[src/rtl/bram_port_arbiter_if.sv]
// Bundle of requester-side handshake signals and BRAM-side port signals
// for bram_port_arbiter.
//   req_valid/req_we/req_addr/req_data : requester requests (packed per index)
//   req_ready                          : per-requester grant
//   rsp_valid/rsp_data                 : per-requester read responses
//   ena/enb, wea/web, addra/addrb,
//   dia/dib                            : BRAM port A/B controls and write data
//   doa/dob                            : BRAM port A/B read data
// Modport slave is the arbiter view, master is the client/BRAM view.
interface bram_port_arbiter_if #(
    parameter int DATA_WIDTH = 36,
    parameter int ADDR_WIDTH = 9,
    parameter int NUM_REQ    = 4
);
    logic [NUM_REQ-1:0]            req_valid;
    logic [NUM_REQ-1:0]            req_we;
    logic [NUM_REQ*ADDR_WIDTH-1:0] req_addr;
    logic [NUM_REQ*DATA_WIDTH-1:0] req_data;
    logic [NUM_REQ-1:0]            req_ready;
    logic [NUM_REQ-1:0]            rsp_valid;
    logic [NUM_REQ*DATA_WIDTH-1:0] rsp_data;
    logic                          ena;
    logic                          enb;
    logic                          wea;
    logic                          web;
    logic [ADDR_WIDTH-1:0]         addra;
    logic [ADDR_WIDTH-1:0]         addrb;
    logic [DATA_WIDTH-1:0]         dia;
    logic [DATA_WIDTH-1:0]         dib;
    logic [DATA_WIDTH-1:0]         doa;
    logic [DATA_WIDTH-1:0]         dob;

    modport slave (
        input  req_valid, req_we, req_addr, req_data, doa, dob,
        output req_ready, rsp_valid, rsp_data,
        output ena, enb, wea, web, addra, addrb, dia, dib
    );

    modport master (
        output req_valid, req_we, req_addr, req_data, doa, dob,
        input  req_ready, rsp_valid, rsp_data,
        input  ena, enb, wea, web, addra, addrb, dia, dib
    );
endinterface

[src/rtl/bram_port_arbiter.sv]
// bram_port_arbiter
// Shares the two ports of one dual-ported BRAM among NUM_REQ requesters.
// Each cycle a round-robin scan starting at the pointer grants the first
// valid requester to port A and the next one to port B. Port B is withheld
// when both hit the same address and either one writes. Reads return their
// data to the issuing requester two cycles after the grant.
// Ports:
//   clka : clock (also clocks the BRAM)
//   rst  : asynchronous active-high reset
//   bus  : bram_port_arbiter_if.slave (requests, grants, responses, BRAM pins)
module bram_port_arbiter #(
    parameter int DATA_WIDTH = 36,
    parameter int ADDR_WIDTH = 9,
    parameter int NUM_REQ    = 4,
    parameter int IDX_W      = 3
) (
    input logic                clka,
    input logic                rst,
    bram_port_arbiter_if.slave bus
);

    // Internal arrays are padded to a power of two so an IDX_W-bit index
    // selects exactly; padding slots never request.
    localparam int SLOTS = 2**IDX_W;

    typedef logic [IDX_W-1:0] idx_t;
    typedef logic [IDX_W:0]   scan_t;

    logic [SLOTS-1:0]      valid_arr;
    logic [SLOTS-1:0]      we_arr;
    logic [ADDR_WIDTH-1:0] addr_arr [SLOTS];
    logic [DATA_WIDTH-1:0] data_arr [SLOTS];

    generate
        for (genvar gi = 0; gi < SLOTS; gi++) begin : g_unpack
            if (gi < NUM_REQ) begin : g_real
                assign valid_arr[gi] = bus.req_valid[gi];
                assign we_arr[gi]    = bus.req_we[gi];
                assign addr_arr[gi]  = bus.req_addr[gi*ADDR_WIDTH +: ADDR_WIDTH];
                assign data_arr[gi]  = bus.req_data[gi*DATA_WIDTH +: DATA_WIDTH];
            end else begin : g_pad
                assign valid_arr[gi] = 1'b0;
                assign we_arr[gi]    = 1'b0;
                assign addr_arr[gi]  = '0;
                assign data_arr[gi]  = '0;
            end
        end
    endgenerate

    function automatic idx_t next_idx(input idx_t x);
        return (x == idx_t'(NUM_REQ - 1)) ? '0 : x + idx_t'(1);
    endfunction

    idx_t  ptr_reg;
    idx_t  ptr_next;
    logic  ga_found;
    logic  gb_found;
    idx_t  ga_idx;
    idx_t  gb_idx;
    scan_t scan;
    logic  conflict;
    logic  grant_a;
    logic  grant_b;

    // Round-robin scan: first valid index from ptr goes to A, second to B.
    always_comb begin
        ga_found = 1'b0;
        gb_found = 1'b0;
        ga_idx   = '0;
        gb_idx   = '0;
        scan     = '0;
        for (int k = 0; k < NUM_REQ; k++) begin
            scan = {1'b0, ptr_reg} + scan_t'(k);
            if (scan >= scan_t'(NUM_REQ)) begin
                scan = scan - scan_t'(NUM_REQ);
            end
            if (valid_arr[scan[IDX_W-1:0]]) begin
                if (!ga_found) begin
                    ga_found = 1'b1;
                    ga_idx   = scan[IDX_W-1:0];
                end else if (!gb_found) begin
                    gb_found = 1'b1;
                    gb_idx   = scan[IDX_W-1:0];
                end
            end
        end
    end

    // A write sharing an address with the other port would race inside the
    // BRAM, so B backs off; two reads of one address are harmless.
    assign conflict = (addr_arr[ga_idx] == addr_arr[gb_idx]) &&
                      (we_arr[ga_idx] || we_arr[gb_idx]);
    assign grant_a  = ga_found && !rst;
    assign grant_b  = gb_found && !conflict && !rst;

    always_comb begin
        ptr_next = ptr_reg;
        if (grant_b) begin
            ptr_next = next_idx(gb_idx);
        end else if (grant_a) begin
            ptr_next = next_idx(ga_idx);
        end
    end

    logic [NUM_REQ-1:0] ready_vec;
    always_comb begin
        ready_vec = '0;
        for (int i = 0; i < NUM_REQ; i++) begin
            if ((grant_a && ga_idx == idx_t'(i)) || (grant_b && gb_idx == idx_t'(i))) begin
                ready_vec[i] = 1'b1;
            end
        end
    end
    assign bus.req_ready = ready_vec;

    assign bus.ena   = grant_a;
    assign bus.wea   = grant_a && we_arr[ga_idx];
    assign bus.addra = grant_a ? addr_arr[ga_idx] : '0;
    assign bus.dia   = grant_a ? data_arr[ga_idx] : '0;
    assign bus.enb   = grant_b;
    assign bus.web   = grant_b && we_arr[gb_idx];
    assign bus.addrb = grant_b ? addr_arr[gb_idx] : '0;
    assign bus.dib   = grant_b ? data_arr[gb_idx] : '0;

    // Stage registers remember which requester owns the read data that the
    // BRAM presents on DOA/DOB one cycle after the grant.
    logic sa_valid_reg;
    logic sb_valid_reg;
    idx_t sa_idx_reg;
    idx_t sb_idx_reg;
    logic [NUM_REQ-1:0] rsp_valid_reg;
    logic [NUM_REQ-1:0] rsp_valid_next;

    always_comb begin
        rsp_valid_next = '0;
        for (int i = 0; i < NUM_REQ; i++) begin
            if ((sa_valid_reg && sa_idx_reg == idx_t'(i)) ||
                (sb_valid_reg && sb_idx_reg == idx_t'(i))) begin
                rsp_valid_next[i] = 1'b1;
            end
        end
    end

    always_ff @(posedge clka or posedge rst) begin
        if (rst) begin
            ptr_reg       <= '0;
            sa_valid_reg  <= 1'b0;
            sb_valid_reg  <= 1'b0;
            sa_idx_reg    <= '0;
            sb_idx_reg    <= '0;
            rsp_valid_reg <= '0;
        end else begin
            ptr_reg       <= ptr_next;
            sa_valid_reg  <= grant_a && !we_arr[ga_idx];
            sb_valid_reg  <= grant_b && !we_arr[gb_idx];
            sa_idx_reg    <= ga_idx;
            sb_idx_reg    <= gb_idx;
            rsp_valid_reg <= rsp_valid_next;
        end
    end

    assign bus.rsp_valid = rsp_valid_reg;

    // Each requester holds at most one grant per cycle, so at most one port
    // can target a given slice; the slice keeps its value otherwise.
    logic [DATA_WIDTH-1:0] rsp_data_reg [NUM_REQ];

    generate
        for (genvar gi = 0; gi < NUM_REQ; gi++) begin : g_rsp
            always_ff @(posedge clka or posedge rst) begin
                if (rst) begin
                    rsp_data_reg[gi] <= '0;
                end else if (sa_valid_reg && sa_idx_reg == idx_t'(gi)) begin
                    rsp_data_reg[gi] <= bus.doa;
                end else if (sb_valid_reg && sb_idx_reg == idx_t'(gi)) begin
                    rsp_data_reg[gi] <= bus.dob;
                end
            end
            assign bus.rsp_data[gi*DATA_WIDTH +: DATA_WIDTH] = rsp_data_reg[gi];
        end
    endgenerate

endmodule

[src/flat_wrapper.sv]
// flat-port wrapper written by rule: the top's interface ports become plain ports
module bram_port_arbiter_flat 
#(
    parameter int DATA_WIDTH = 36,
    parameter int ADDR_WIDTH = 9,
    parameter int NUM_REQ    = 4,
    parameter int IDX_W      = 3
)
  (clka, rst, bus_req_valid, bus_req_we, bus_req_addr, bus_req_data, bus_doa, bus_dob, bus_req_ready, bus_rsp_valid, bus_rsp_data, bus_ena, bus_enb, bus_wea, bus_web, bus_addra, bus_addrb, bus_dia, bus_dib);
  bram_port_arbiter_if #(.DATA_WIDTH(DATA_WIDTH), .ADDR_WIDTH(ADDR_WIDTH), .NUM_REQ(NUM_REQ)) bus_i ();
  input logic clka;
  input logic rst;
  input wire logic [$bits(bus_i.req_valid)-1:0] bus_req_valid;
  input wire logic [$bits(bus_i.req_we)-1:0] bus_req_we;
  input wire logic [$bits(bus_i.req_addr)-1:0] bus_req_addr;
  input wire logic [$bits(bus_i.req_data)-1:0] bus_req_data;
  input wire logic [$bits(bus_i.doa)-1:0] bus_doa;
  input wire logic [$bits(bus_i.dob)-1:0] bus_dob;
  output wire logic [$bits(bus_i.req_ready)-1:0] bus_req_ready;
  output wire logic [$bits(bus_i.rsp_valid)-1:0] bus_rsp_valid;
  output wire logic [$bits(bus_i.rsp_data)-1:0] bus_rsp_data;
  output wire logic [$bits(bus_i.ena)-1:0] bus_ena;
  output wire logic [$bits(bus_i.enb)-1:0] bus_enb;
  output wire logic [$bits(bus_i.wea)-1:0] bus_wea;
  output wire logic [$bits(bus_i.web)-1:0] bus_web;
  output wire logic [$bits(bus_i.addra)-1:0] bus_addra;
  output wire logic [$bits(bus_i.addrb)-1:0] bus_addrb;
  output wire logic [$bits(bus_i.dia)-1:0] bus_dia;
  output wire logic [$bits(bus_i.dib)-1:0] bus_dib;
  assign bus_i.req_valid = bus_req_valid;
  assign bus_i.req_we = bus_req_we;
  assign bus_i.req_addr = bus_req_addr;
  assign bus_i.req_data = bus_req_data;
  assign bus_i.doa = bus_doa;
  assign bus_i.dob = bus_dob;
  assign bus_req_ready = bus_i.req_ready;
  assign bus_rsp_valid = bus_i.rsp_valid;
  assign bus_rsp_data = bus_i.rsp_data;
  assign bus_ena = bus_i.ena;
  assign bus_enb = bus_i.enb;
  assign bus_wea = bus_i.wea;
  assign bus_web = bus_i.web;
  assign bus_addra = bus_i.addra;
  assign bus_addrb = bus_i.addrb;
  assign bus_dia = bus_i.dia;
  assign bus_dib = bus_i.dib;
  bram_port_arbiter #(.DATA_WIDTH(DATA_WIDTH), .ADDR_WIDTH(ADDR_WIDTH), .NUM_REQ(NUM_REQ), .IDX_W(IDX_W)) u_core (.clka(clka), .rst(rst), .bus(bus_i));
endmodule
[config.mk]
export PLATFORM = asap7
export DESIGN_NAME = bram_port_arbiter_flat
export DESIGN_NICKNAME = d
export VERILOG_FILES = /design/src/rtl/bram_port_arbiter_if.sv /design/src/rtl/bram_port_arbiter.sv /design/src/flat_wrapper.sv
export SDC_FILE = /design/constraint.sdc
export NUM_CORES = 1
export LEC_CHECK = 0
export ABC_AREA = 1
export BUFFER_PORTS_ARGS = -buffer_cell BUFx2_ASAP7_75t_R
export CORE_AREA = 1 1 19.3 24
export CORNER = BC
export DETAILED_ROUTE_END_ITERATION = 12
export DIE_AREA = 0 0 20.3 25
export GPL_TIMING_DRIVEN = 0
export PLACE_DENSITY = 0.82
export SLEW_MARGIN = 20
export SYNTH_ARGS = -nofsm -noshare
export SYNTH_HDL_FRONTEND = slang
export SYNTH_SLANG_ARGS = --single-unit
[constraint.sdc]
# times in ps, capacitances in fF
create_clock -name clka -period 990 [get_ports clka]
set_input_delay 247.5 -clock clka [delete_from_list [all_inputs] [get_ports clka]]
set_output_delay 247.5 -clock clka [all_outputs]
set_load 1 [all_outputs]
After elaboration in Yosys (flattened, before gate mapping)
Cells that the tools add are included.
Widths: inputs -> output; s select.
- add/sub/neg operators: 9
- $lt $le $gt $ge: 12
- equality and inequality tests: 13
- mux-type cells: 77
- bitwise logic cells: 2
- reductions and logical operators: 46
- operators with widths (kind ; number):
    $mux 36 ; 14
    $bmux 36 s3 ; 2
    $mux 3 ; 23
    $bmux 9 s3 ; 2
    $mux 9 ; 6
    $eq 3x2->1 const B ; 8
    $logic_and 1x1->1 ; 24
    $lt 3x4->1 const B ; 6
    $mux 1 ; 24
    $bmux 1 s3 ; 6
    $eq 3x1->1 const B ; 4
    $ge 4x3->1 const B ; 3
    $logic_not 3->1 ; 4
    $sub 3x3->3 const B ; 4
    $reduce_bool 2->1 ; 5
    $eq 9x9->1 ; 1
    $logic_or 1x1->1 ; 9
    $add 3x2->4 const B ; 2
    $ge 4x4->1 const B ; 2
    $not 3->4 ; 2
    $add 3x1->3 const B ; 2
    $add 3x1->4 const B ; 1
    $logic_not 1->1 ; 4
    $ge 3x3->1 const B ; 1
- register bits after elaboration: 159
- output and inout bits: 246

Depth between registers and ports, before layout
Gate-level depths: netlist of the first run.
- depth in word-level cells: 25
- gate-level depth with buffers: 22
- depth with buffers taken out: 20

Worst setup path before layout of the first run
No wires, ideal clock.
- path kind: input-to-output
- start: in rst
- end: out bus_addrb[1]
- arrival: 757.8 ps
- setup slack: -15.3 ps
- stages: 6
- path through: INVx1 > OA211x2 > OAI21x1 > INVx3 > BUFx6f > AND2x4
- word-level cells in the longest chain between the ends: 3
- ends and longest elaborated chain (element ; line ; source):
    from (decl) ; flat_wrapper.sv:12 ; input logic rst;
    $logic_not 1->1 ; bram_port_arbiter.sv:94 ; assign grant_b = gb_found && !conflict && !rst;
    $logic_and 1x1->1 ; bram_port_arbiter.sv:94 ;
    $mux 9 ; bram_port_arbiter.sv:122 ; assign bus.addrb = grant_b ? addr_arr[gb_idx] : '0;
    to (decl) ; flat_wrapper.sv:27 ; output wire logic [$bits(bus_i.addrb)-1:0] bus_addrb;
Every way passes these cells.

Worst setup path in the final report of the first run
- start: in bus_req_valid[2]
- end: out bus_dib[3]
- word-level cells in the longest chain between the ends: 21
- elaborated cells between the ends (all ways): 54
- classes of those cells: eq/ne: 1; mux: 46; bitwise: 2; reduce/logical: 5
- ends and longest elaborated chain (element ; line ; source):
    from (decl) ; flat_wrapper.sv:13 ; input wire logic [$bits(bus_i.req_valid)-1:0] bus_req_valid;
    $bmux 1 s3 ; bram_port_arbiter.sv:77 ; if (valid_arr[scan[IDX_W-1:0]]) begin
    $mux 1 (not written as such) ; bram_port_arbiter.sv:77 ;
    $mux 1 ; bram_port_arbiter.sv:77 ;
    $mux 3 or $mux 1 (tied branches) ; bram_port_arbiter.sv:78 ; if (!ga_found) begin
    $mux 3 or $mux 1 (tied branches) ; bram_port_arbiter.sv:77 ;
    $mux 3 ; bram_port_arbiter.sv:81 ; end else if (!gb_found) begin
    $mux 3 ; bram_port_arbiter.sv:78 ;
    $mux 3 ; bram_port_arbiter.sv:77 ;
    (+3 left out) ; n/a ;
    $not 3->4 (not written as such) ; bram_port_arbiter.sv:91, bram_port_arbiter.sv:123 ;
    $bmux 9 s3 ; bram_port_arbiter.sv:91 ; assign conflict = (addr_arr[ga_idx] == addr_arr[gb_idx]) &&
    $mux 9 (not written as such) (2 in series) ; bram_port_arbiter.sv:91 ;
    $eq 9x9->1 ; bram_port_arbiter.sv:91 ;
    $logic_and 1x1->1 ; bram_port_arbiter.sv:91 ;
    $logic_not 1->1 ; bram_port_arbiter.sv:94 ;
    $logic_and 1x1->1 (2 in series) ; bram_port_arbiter.sv:94 ;
    $mux 36 (*) ; bram_port_arbiter.sv:123 ; assign bus.dib = grant_b ? data_arr[gb_idx] : '0;
    to (decl) ; flat_wrapper.sv:29 ; output wire logic [$bits(bus_i.dib)-1:0] bus_dib;
Mark *: on every way between the ends. The rest lies on a longest branch, timed or not. The select of a mux whose other input is x is not followed.

==> flow_summary.json, run 1 <==
{
  "status": "finished clean",
  "fin_crit_sh_pct": 91.42,
  "ctsResizeCount": 0,
  "cp-start-kind": "input port",
  "largest_reg_flops": 144,
  "timing.rr.start": "u_core.ptr_reg[0]",
  "drt-total-wl_mm": 6.211,
  "clk_pin_slew_ps": 10,
  "stdcell_count": 2294,
  "area_delta_synth_final_pct": 31.60,
  "die_x_um": 20.30,
  "hp-class": "reg -> reg",
  "syn_area_per_cell_um2": 0.1262,
  "finalHoldViolations": 0,
  "clk_latency_ps": 59,
  "final-setup-viol-count": 0,
  "die_height_um": 25,
  "track_usage_pct": 14.34,
  "cp_cell_sequence": "BUFx2 > NAND2x1 > AOI21x1 > NOR2x2 > INVx2 > NAND2x2 > NAND2x1 > INVx1 > OAI21x1 > NAND2x2 > BUFx6f > NAND2x1 > AOI21x1 > NOR2x1 > NAND2x1 > AOI21x1 > NAND3x1 > OAI21x1 > INVx3 > BUFx6f > OA21x2 > BUFx2",
  "drc": 0,
  "setup_ws_ps": 84.98,
  "clock.fmax_mhz": 1105,
  "numClockSinks": 156,
  "hold_buffers": 0,
  "synth_compound_area_share_pct": 38.39,
  "maxCapViolations": 0,
  "ys_types": 30,
  "gp_congestion": 0.6259,
  "max_stage_delay_ps": 35,
  "post-route-min-period_ps": 905.0,
  "grt_pass1_wl_mm": 9.070,
  "async_flop_share_pct": 100.0,
  "nNetsFinal": 2375,
  "fin_skew_ps": 3.969,
  "cts_tree": "done",
  "insertedDiodeCount": 0,
  "rows": 84,
  "num_vias": 17250,
  "cp.arrival_ps": 658,
  "worst_pin_slew_ps": 116.2,
  "post-place-cells": 2262,
  "grt_pass1_vias": 16040,
  "start_util_pct": 43.61,
  "syn-cell-area_um2": 180.5,
  "core_area_um2": 414.0,
  "whs_ps": 39.24,
  "drv_slew": 0,
  "yosys.area.top_type_share_pct": 32.76,
  "cts_buffers": 17,
  "htree_num_levels": 4,
  "path_delay_family": "simple AND/OR/NAND/NOR gates",
  "hpwlAfterDp_mm": 4.993,
  "max_slew_margin_pct": 63.67,
  "wl_per_cell_um": 2.707,
  "ios": 508,
  "clock_path_buffers": 2,
  "grt_max_degree": 65,
  "worstPathRequired_ps": 743,
  "crit_fanout": 10,
  "yosys.area.top_type": "DFFASRHQNx1",
  "synth_most_common_cell": "INVx1",
  "synth_area_leaders": "DFFASRHQNx1 33%, AO22x1 11%, OAI22x1 10%",
  "synthSimpleGateAreaFrac_pct": 18.15,
  "cts-root-buf": "BUFx8",
  "die-area_um2": 507.5,
  "cp-startpoint": "bus_req_valid[2]",
  "crit_slowest_cell": "NAND2x2",
  "min_from": "u_core.bus.rsp_data[137]",
  "rsz0062_at_grt": "no",
  "fin_setup_tns_ps": 0,
  "vias_per_cell": 7.521,
  "pre_cts_slack_ps": 93.53,
  "cp_num_buf_inv": 7,
  "ys_ff_latch": 156,
  "synthAdderAreaFrac_pct": 0,
  "first_iter_violations": 293,
  "drtAntennaViolNets": 0,
  "synth_comb_area_leader": "compound AO/OA/AOI/OAI gates",
  "postCtsSetupBuffers": 0,
  "synth_ff_type": "DFFASRHQNx1",
  "timing.critical_path.mode_cell": "NAND2x1",
  "critPathKind": "in -> out",
  "overflow": 0,
  "io_buffers": 507,
  "synth_seq_area_share_pct": 32.76,
  "yosys_warnings": 1,
  "drive_above_1_share_pct": 35.61,
  "synthTopCellsByCount": "216 x INVx1, 203 x NOR2x1, 156 x DFFASRHQNx1, 152 x AO22x1, 146 x AO21x1",
  "worstSetupEndpointType": "primary output",
  "synth_xor_xnor_area_share_pct": 0.9207,
  "drtPass1Iterations": 4,
  "netlist_instances": 1430
}
[through the flow]
stage | cell area (um^2) | util [%]
after floorplan | 187.3 | -
after global placement | 229.2 | 55.36
after detailed placement | 229.9 | 55.53
after CTS | 237.6 | 57.39
after global routing | 237.6 | 57.39
final | 237.6 | 57.39
[path summary, 6_finish.rpt]
| kind | to | slack (ps) | depth (start not counted) |
|---|---|---|---|
| setup / recovery | bus_dib[3] | 85 | 22 |
| setup reg to reg | u_core.sb_valid_reg | 517 | 20 |
| hold reg to reg | u_core.bus.rsp_data[137] | 39 | 1 |
| max in group asynchronous | u_core.bus.rsp_data[71] | 678 | 4 |
| hold / removal | u_core.bus.rsp_data[137] | 39 | 1 |
| min in group asynchronous | u_core.sb_valid_reg | 201 | 2 |
[worst reg2reg max path, stage by stage (launching register included)]
cell,delay (ps)
DFFASRHQNx1,60
INVx4,21
NAND2x1,18
AOI21x1,20
NOR2x2,23
INVx1,25
OAI21x1,19
NAND2x2,14
OAI21x1,33
NAND2x2,35
BUFx6f,27
NAND2x1,12
AOI21x1,13
NOR2x1,17
NAND2x1,16
AOI21x1,13
NAND3x1,16
OAI21x1,18
INVx3,18
BUFx6f,21
AND2x4,17
[cell usage in the layout, fill, tap and decap left out, drive strengths merged, types with 2 or more instances in the layout]
cell type  instances
AND2              17
AND3              17
AO21             146
AO22             152
AO221              8
AOI21             44
AOI22              2
BUF              628
CKINVDC            4
DFFASRHQN        156
INV              230
NAND2            103
NAND3             11
NOR2             208
OA21              75
OAI21             28
OAI22            130
TIEHI            156
XNOR2              2
XOR2               8
[cell families (layout without fill, tap and decap cells)]
family                    Yosys count  after routing
other                               1            156
DFF                               156            156
and+or+nand+nor                   356            356
xor gates and xnor gates           10             10
AOI/OAI and AO/OA                 586            586
buffers and inverters             321            862
[per-layer routing]
metal	wire length (um)	share of wire (%)	track usage [%]
M5	332	5.3	4.719
M7	5	0.081	0.1001
M2	1769	28	27.53
M6	0	0	0
M3	3065	49	30.38
M4	1037	17	7.339
[final cells by class]
cell class              count  area [um^2]
multi-input cells         952        103.7
plain buffers             100        7.844
clock buffers              19        5.613
inverters                 221        9.827
flip-flops and latches    156        59.14
repair buffers            509        37.60
well taps                 168        4.899
clock inverters            13        2.114
fillers                  2157        176.4
tie cells                 156        6.823
Power of run 1 is left out: the tool's default activity adds up to more than one toggle a clock period on the data nets, which glitch-free logic cannot reach.
==> inputs of run 2 (changes only) <==
Settings changed: GPL_TIMING_DRIVEN 0 to not set.
==> run 2 against run 1 <==
- fmax down 4.0%
- hold slack about the same
- die area unchanged
- sequential cell count unchanged
- cell count down 3.4%
- design area down 2.3%
- clock skew up 1.3 ps
- register-to-register slack worse by 43 ps
- routed wire length down 7.1%
- critical path depth down 2
- sequential share of layout area up 0.58 points
==> flow_summary.json, run 2 (same netlist as run 1, synthesis figures left out) <==
{
  "wl_m2_mm": 1.708,
  "status": "finished clean",
  "grt_pass1_vias": 15730,
  "cp.arrival_ps": 695,
  "post-route-min-period_ps": 942.4,
  "ios": 508,
  "worstSetupEndpointType": "primary output",
  "grt_max_degree": 101,
  "maxCapViolations": 0,
  "cp-start-kind": "input port",
  "drv_slew": 0,
  "track_usage_pct": 13.31,
  "largest_reg_flops": 144,
  "clk_pin_slew_ps": 10,
  "worstPathRequired_ps": 743,
  "htree_num_levels": 4,
  "overflow": 0,
  "core_area_um2": 414.0,
  "final_cell_mix": "507 x BUFx2, 211 x INVx1, 203 x NOR2x1, 156 x DFFASRHQNx1, 156 x TIEHIx1",
  "r2r-end": "u_core.ptr_reg[1]",
  "hold_depth": 1,
  "die_x_um": 20.30,
  "first_iter_violations": 293,
  "cts_buffers": 17,
  "cts-root-buf": "BUFx8",
  "die-area_um2": 507.5,
  "path_delay_family": "simple AND/OR/NAND/NOR gates",
  "grt_pass1_wl_mm": 8.551,
  "timing.rr.start": "u_core.ptr_reg[0]",
  "crit_fanout": 42,
  "drc": 0,
  "final_common_cell": "BUFx2",
  "clock.fmax_mhz": 1061,
  "hp-class": "reg -> reg",
  "numClockSinks": 156,
  "rsz0062_at_grt": "no",
  "max_stage_delay_ps": 48,
  "postCtsSetupBuffers": 0,
  "drtAntennaViolNets": 0,
  "insertedDiodeCount": 0,
  "clock_path_buffers": 2,
  "min_from": "u_core.bus.rsp_data[97]",
  "final-setup-viol-count": 0,
  "die_height_um": 25,
  "num_vias": 16530,
  "io_buffers": 507,
  "hold_buffers": 0,
  "hpwlAfterDp_mm": 4.349,
  "routed-wl-m4_um": 970,
  "dr_wl_m3_mm": 2.757,
  "nNetsFinal": 2296,
  "drtPass1Iterations": 4,
  "cp_cell_sequence": "BUFx2 > NAND2x1 > AOI21x1 > NOR2x2 > INVx2 > NAND2x2 > NAND2x1 > INVx1 > OAI21x1 > NAND2x2 > NOR2x1 > AOI22x1 > NAND2x1 > XOR2x2 > NOR2x1 > NAND2x1 > OAI21x1 > INVx3 > OA21x2 > BUFx2",
  "worst_pin_slew_ps": 260.3,
  "r2r_setup_slack_ps": 474,
  "cts_tree": "done",
  "clk_latency_ps": 60,
  "wl_per_cell_um": 2.606,
  "start_util_pct": 43.61,
  "gp_congestion": 0.6502,
  "cp_num_buf_inv": 5,
  "drt-total-wl_mm": 5.772,
  "fin_crit_sh_pct": 95.19,
  "timing.critical_path.mode_cell": "NAND2x1",
  "n_fill_cell": 2124,
  "drive_above_1_share_pct": 33.32,
  "ctsResizeCount": 0,
  "max_slew_margin_pct": 18.65,
  "hold_path_end": "u_core.bus.rsp_data[97]",
  "finalHoldViolations": 0,
  "area_delta_synth_final_pct": 28.58,
  "crit_slowest_cell": "NAND2x2",
  "worst_r2r_path_depth": 19,
  "critPathKind": "in -> out",
  "vias_per_cell": 7.465,
  "rows": 84,
  "fin_setup_tns_ps": 0,
  "fin_skew_ps": 5.253
}
-- run 2: worst register-to-register path, stage by stage, from the launching register on --
cell         delay (ps)
DFFASRHQNx1          87
INVx4                30
NAND2x1              22
AOI21x1              21
NOR2x2               24
INVx1                26
OAI21x1              20
NAND2x2              15
OAI21x1              32
NAND2x2              49
NOR2x1               35
AOI22x1              20
NAND2x1              16
XOR2x2               24
NOR2x1                8
NAND2x1               8
OAI21x1              15
BUFx3                28
OAI21x1              12
OAI21x1              11
-- run 2: area by class of cell --
cell class / count / area [um^2] / share of cell area (%)
clock buffers: 21 / 6.065 / 2.613
clock inverters: 11 / 1.181 / 0.5088
inverters: 221 / 9.871 / 4.252
multi-input cells: 952 / 103.7 / 44.68
flip-flops and latches: 156 / 59.14 / 25.48
well taps: 168 / 4.899 / 2.110
tie cells: 156 / 6.823 / 2.940
repair buffers: 530 / 40.43 / 17.42
-- run 2: how the worst max path moves through the flow --
stage | start | slack, ps | end | cells after the start
2_1_floorplan | bus_req_valid[2] | 163 | bus_dib[0] | 20
3_3_place_gp | bus_req_valid[2] | 78 | bus_dib[20] | 20
3_5_place_dp | bus_req_valid[2] | 67 | bus_dib[20] | 21
4_1_cts | bus_req_valid[2] | 67 | bus_dib[20] | 20
5_1_grt | bus_req_valid[2] | 39 | bus_dib[29] | 21
6_report | bus_req_valid[2] | 48 | bus_dib[20] | 20
-- run 2: metal layers --
metal	up-vias	global-route usage [%]	part of all wire [%]
M1	5940	-	-
M2	8765	26.74	30
M3	1513	26.85	48
M4	304	7.115	17
M5	8	4.574	5.8
M6	4	0	0
M7	-	0	0.035
-- run 2: per-stage QoR --
stage               hold slack (ps)  utilization, %  setup WS (ps)  std cells  area (um^2)
finish                        39.27           56.08          47.58       2215        232.1
global route                  39.80           56.08          39.48       2215        232.1
CTS                           39.24           55.61          66.54       2209        230.2
detailed placement            38.78           53.86          66.73       2177        223.0
global placement              38.90           53.86          78.35       2177        223.0
floorplan                     37.88               -          163.3       1585        187.3
Power of run 2 is left out for the same reason.
==> inputs of run 3 (changes only) <==
Settings changed: PLACE_DENSITY 0.82 to 0.74, REMOVE_ABC_BUFFERS set to 1.
==> run 3 against run 2 <==
- routed wire length up 5.9%
- largest cell class unchanged
- critical path depth unchanged
- highest routed layer unchanged
- clock-buffer cell count is the same
- non-clock buffer count increased by 1
- global-route usage up 0.80 points
==> flow_summary.json, run 3 (same netlist as run 1, synthesis figures left out) <==
{
  "worst_pin_slew_ps": 234.3,
  "drc": 0,
  "hpwlAfterDp_mm": 4.639,
  "vias_per_cell": 7.621,
  "clock_path_buffers": 2,
  "worstPathRequired_ps": 743,
  "num_vias": 16890,
  "die_x_um": 20.30,
  "register_area_um2": 59.14,
  "hp-class": "reg -> reg",
  "fin_crit_sh_pct": 94.85,
  "start_util_pct": 43.61,
  "post-place-cells": 2182,
  "cp-start-kind": "input port",
  "track_usage_pct": 14.10,
  "timing.critical_path.mode_cell": "NAND2x1",
  "grt_pass1_wl_mm": 8.903,
  "clk_pin_slew_ps": 10,
  "critPathKind": "in -> out",
  "fin_skew_ps": 4.940,
  "postCtsSetupBuffers": 0,
  "maxCapViolations": 0,
  "largest_reg_flops": 144,
  "grt_pass1_vias": 15540,
  "cp_num_buf_inv": 5,
  "nNetsFinal": 2297,
  "max_stage_delay_ps": 48,
  "wl_per_cell_um": 2.759,
  "max_slew_margin_pct": 26.77,
  "grt_max_degree": 115,
  "cts_buffers": 17,
  "rsz0062_at_grt": "no",
  "io_buffers": 507,
  "drv_slew": 0,
  "ctsResizeCount": 0,
  "status": "finished clean",
  "area_delta_synth_final_pct": 28.08,
  "cp.arrival_ps": 692,
  "insertedDiodeCount": 0,
  "stdcell_count": 2216,
  "path_delay_family": "simple AND/OR/NAND/NOR gates",
  "clk_latency_ps": 60,
  "crit_fanout": 42,
  "gp_congestion": 0.6618,
  "drive_above_1_share_pct": 33.35,
  "cp_cell_sequence": "BUFx2 > NAND2x1 > AOI21x1 > NOR2x2 > INVx2 > NAND2x2 > NAND2x1 > INVx1 > OAI21x1 > NAND2x2 > NOR2x1 > AOI22x1 > NAND2x1 > XOR2x2 > NOR2x1 > NAND2x1 > OAI21x1 > INVx3 > OA21x2 > BUFx2",
  "cts_tree": "done",
  "die_height_um": 25,
  "finalHoldViolations": 0,
  "cts-root-buf": "BUFx8",
  "crit_slowest_cell": "NAND2x2",
  "drtPass1Iterations": 4,
  "die-area_um2": 507.5,
  "drtAntennaViolNets": 0,
  "overflow": 0,
  "first_iter_violations": 354,
  "core_area_um2": 414.0,
  "final_common_cell": "BUFx2",
  "worstSetupEndpointType": "primary output",
  "clock.fmax_mhz": 1065,
  "hold_buffers": 0,
  "htree_num_levels": 4,
  "n_fill_cell": 2210,
  "rows": 84,
  "post-route-min-period_ps": 939.0,
  "numClockSinks": 156,
  "drt-total-wl_mm": 6.113,
  "final-setup-viol-count": 0,
  "multi_input_area_um2": 103.7,
  "final_cell_mix": "508 x BUFx2, 211 x INVx1, 203 x NOR2x1, 156 x DFFASRHQNx1, 156 x TIEHIx1",
  "ios": 508
}
==> run 3: changes by cell type in the layout (fill, tap and decap cells not counted), sizes merged <==
cell and change:
BUF +1
==> run 3: metrics by stage <==
step / setup slack [ps] / cell area [um^2] / hold WS (ps) / setup TNS [ps] / util, %
6_report: 50.96 / 231.2 / 39.15 / 0 / 55.86
2_1_floorplan: -59.45 / 179.5 / 37.88 / -2326 / -
4_1_cts: 62.74 / 230.6 / 39.25 / 0 / 55.70
3_5_place_dp: 64.65 / 223.4 / 38.78 / 0 / 53.97
5_1_grt: 35.74 / 231.2 / 39.79 / 0 / 55.86
3_3_place_gp: 74.77 / 223.4 / 38.91 / 0 / 53.97
==> run 3: final timing paths <==
path                            slack (ps)                    start  cells past startpoint                      end
worst max-delay path                    51         bus_req_valid[2]                     20               bus_dib[4]
worst min-delay path                    39  u_core.bus.rsp_data[86]                      1  u_core.bus.rsp_data[86]
worst max register to register         468        u_core.ptr_reg[0]                     18      u_core.sb_valid_reg
worst min register to register          39  u_core.bus.rsp_data[86]                      1  u_core.bus.rsp_data[86]
max in group asynchronous              657                      rst                      3  u_core.bus.rsp_data[82]
min in group asynchronous              208                      rst                      2        u_core.ptr_reg[1]
==> run 3: routing by layer <==
layer / wire, um / up-vias / global-route usage [%]
M1: - / 5940 / -
M2: 1876 / 8988 / 28.78
M3: 2846 / 1723 / 28.03
M4: 1097 / 230 / 7.987
M5: 289 / 6 / 4.486
M6: 0 / 2 / 0
M7: 4 / - / 0
==> run 3: cell type report <==
cell class	instances	share of cell area (%)
clock inverters	11	0.5297
well taps	168	2.119
tie cells	156	2.951
clock buffers	21	2.579
flip-flops and latches	156	25.58
repair buffers	531	17.12
multi-input cells	952	44.86
inverters	221	4.269
==> run 3: worst reg2reg max path, delay by kind of cell, from the launching register on <==
kind | cells | stage delay (ps)
AOI/OAI and AO/OA | 5 | 117
buffers and inverters | 4 | 145
DFF | 1 | 85
and+or+nand+nor | 8 | 134
xor gates and xnor gates | 1 | 29
Power of run 3 is left out for the same reason.
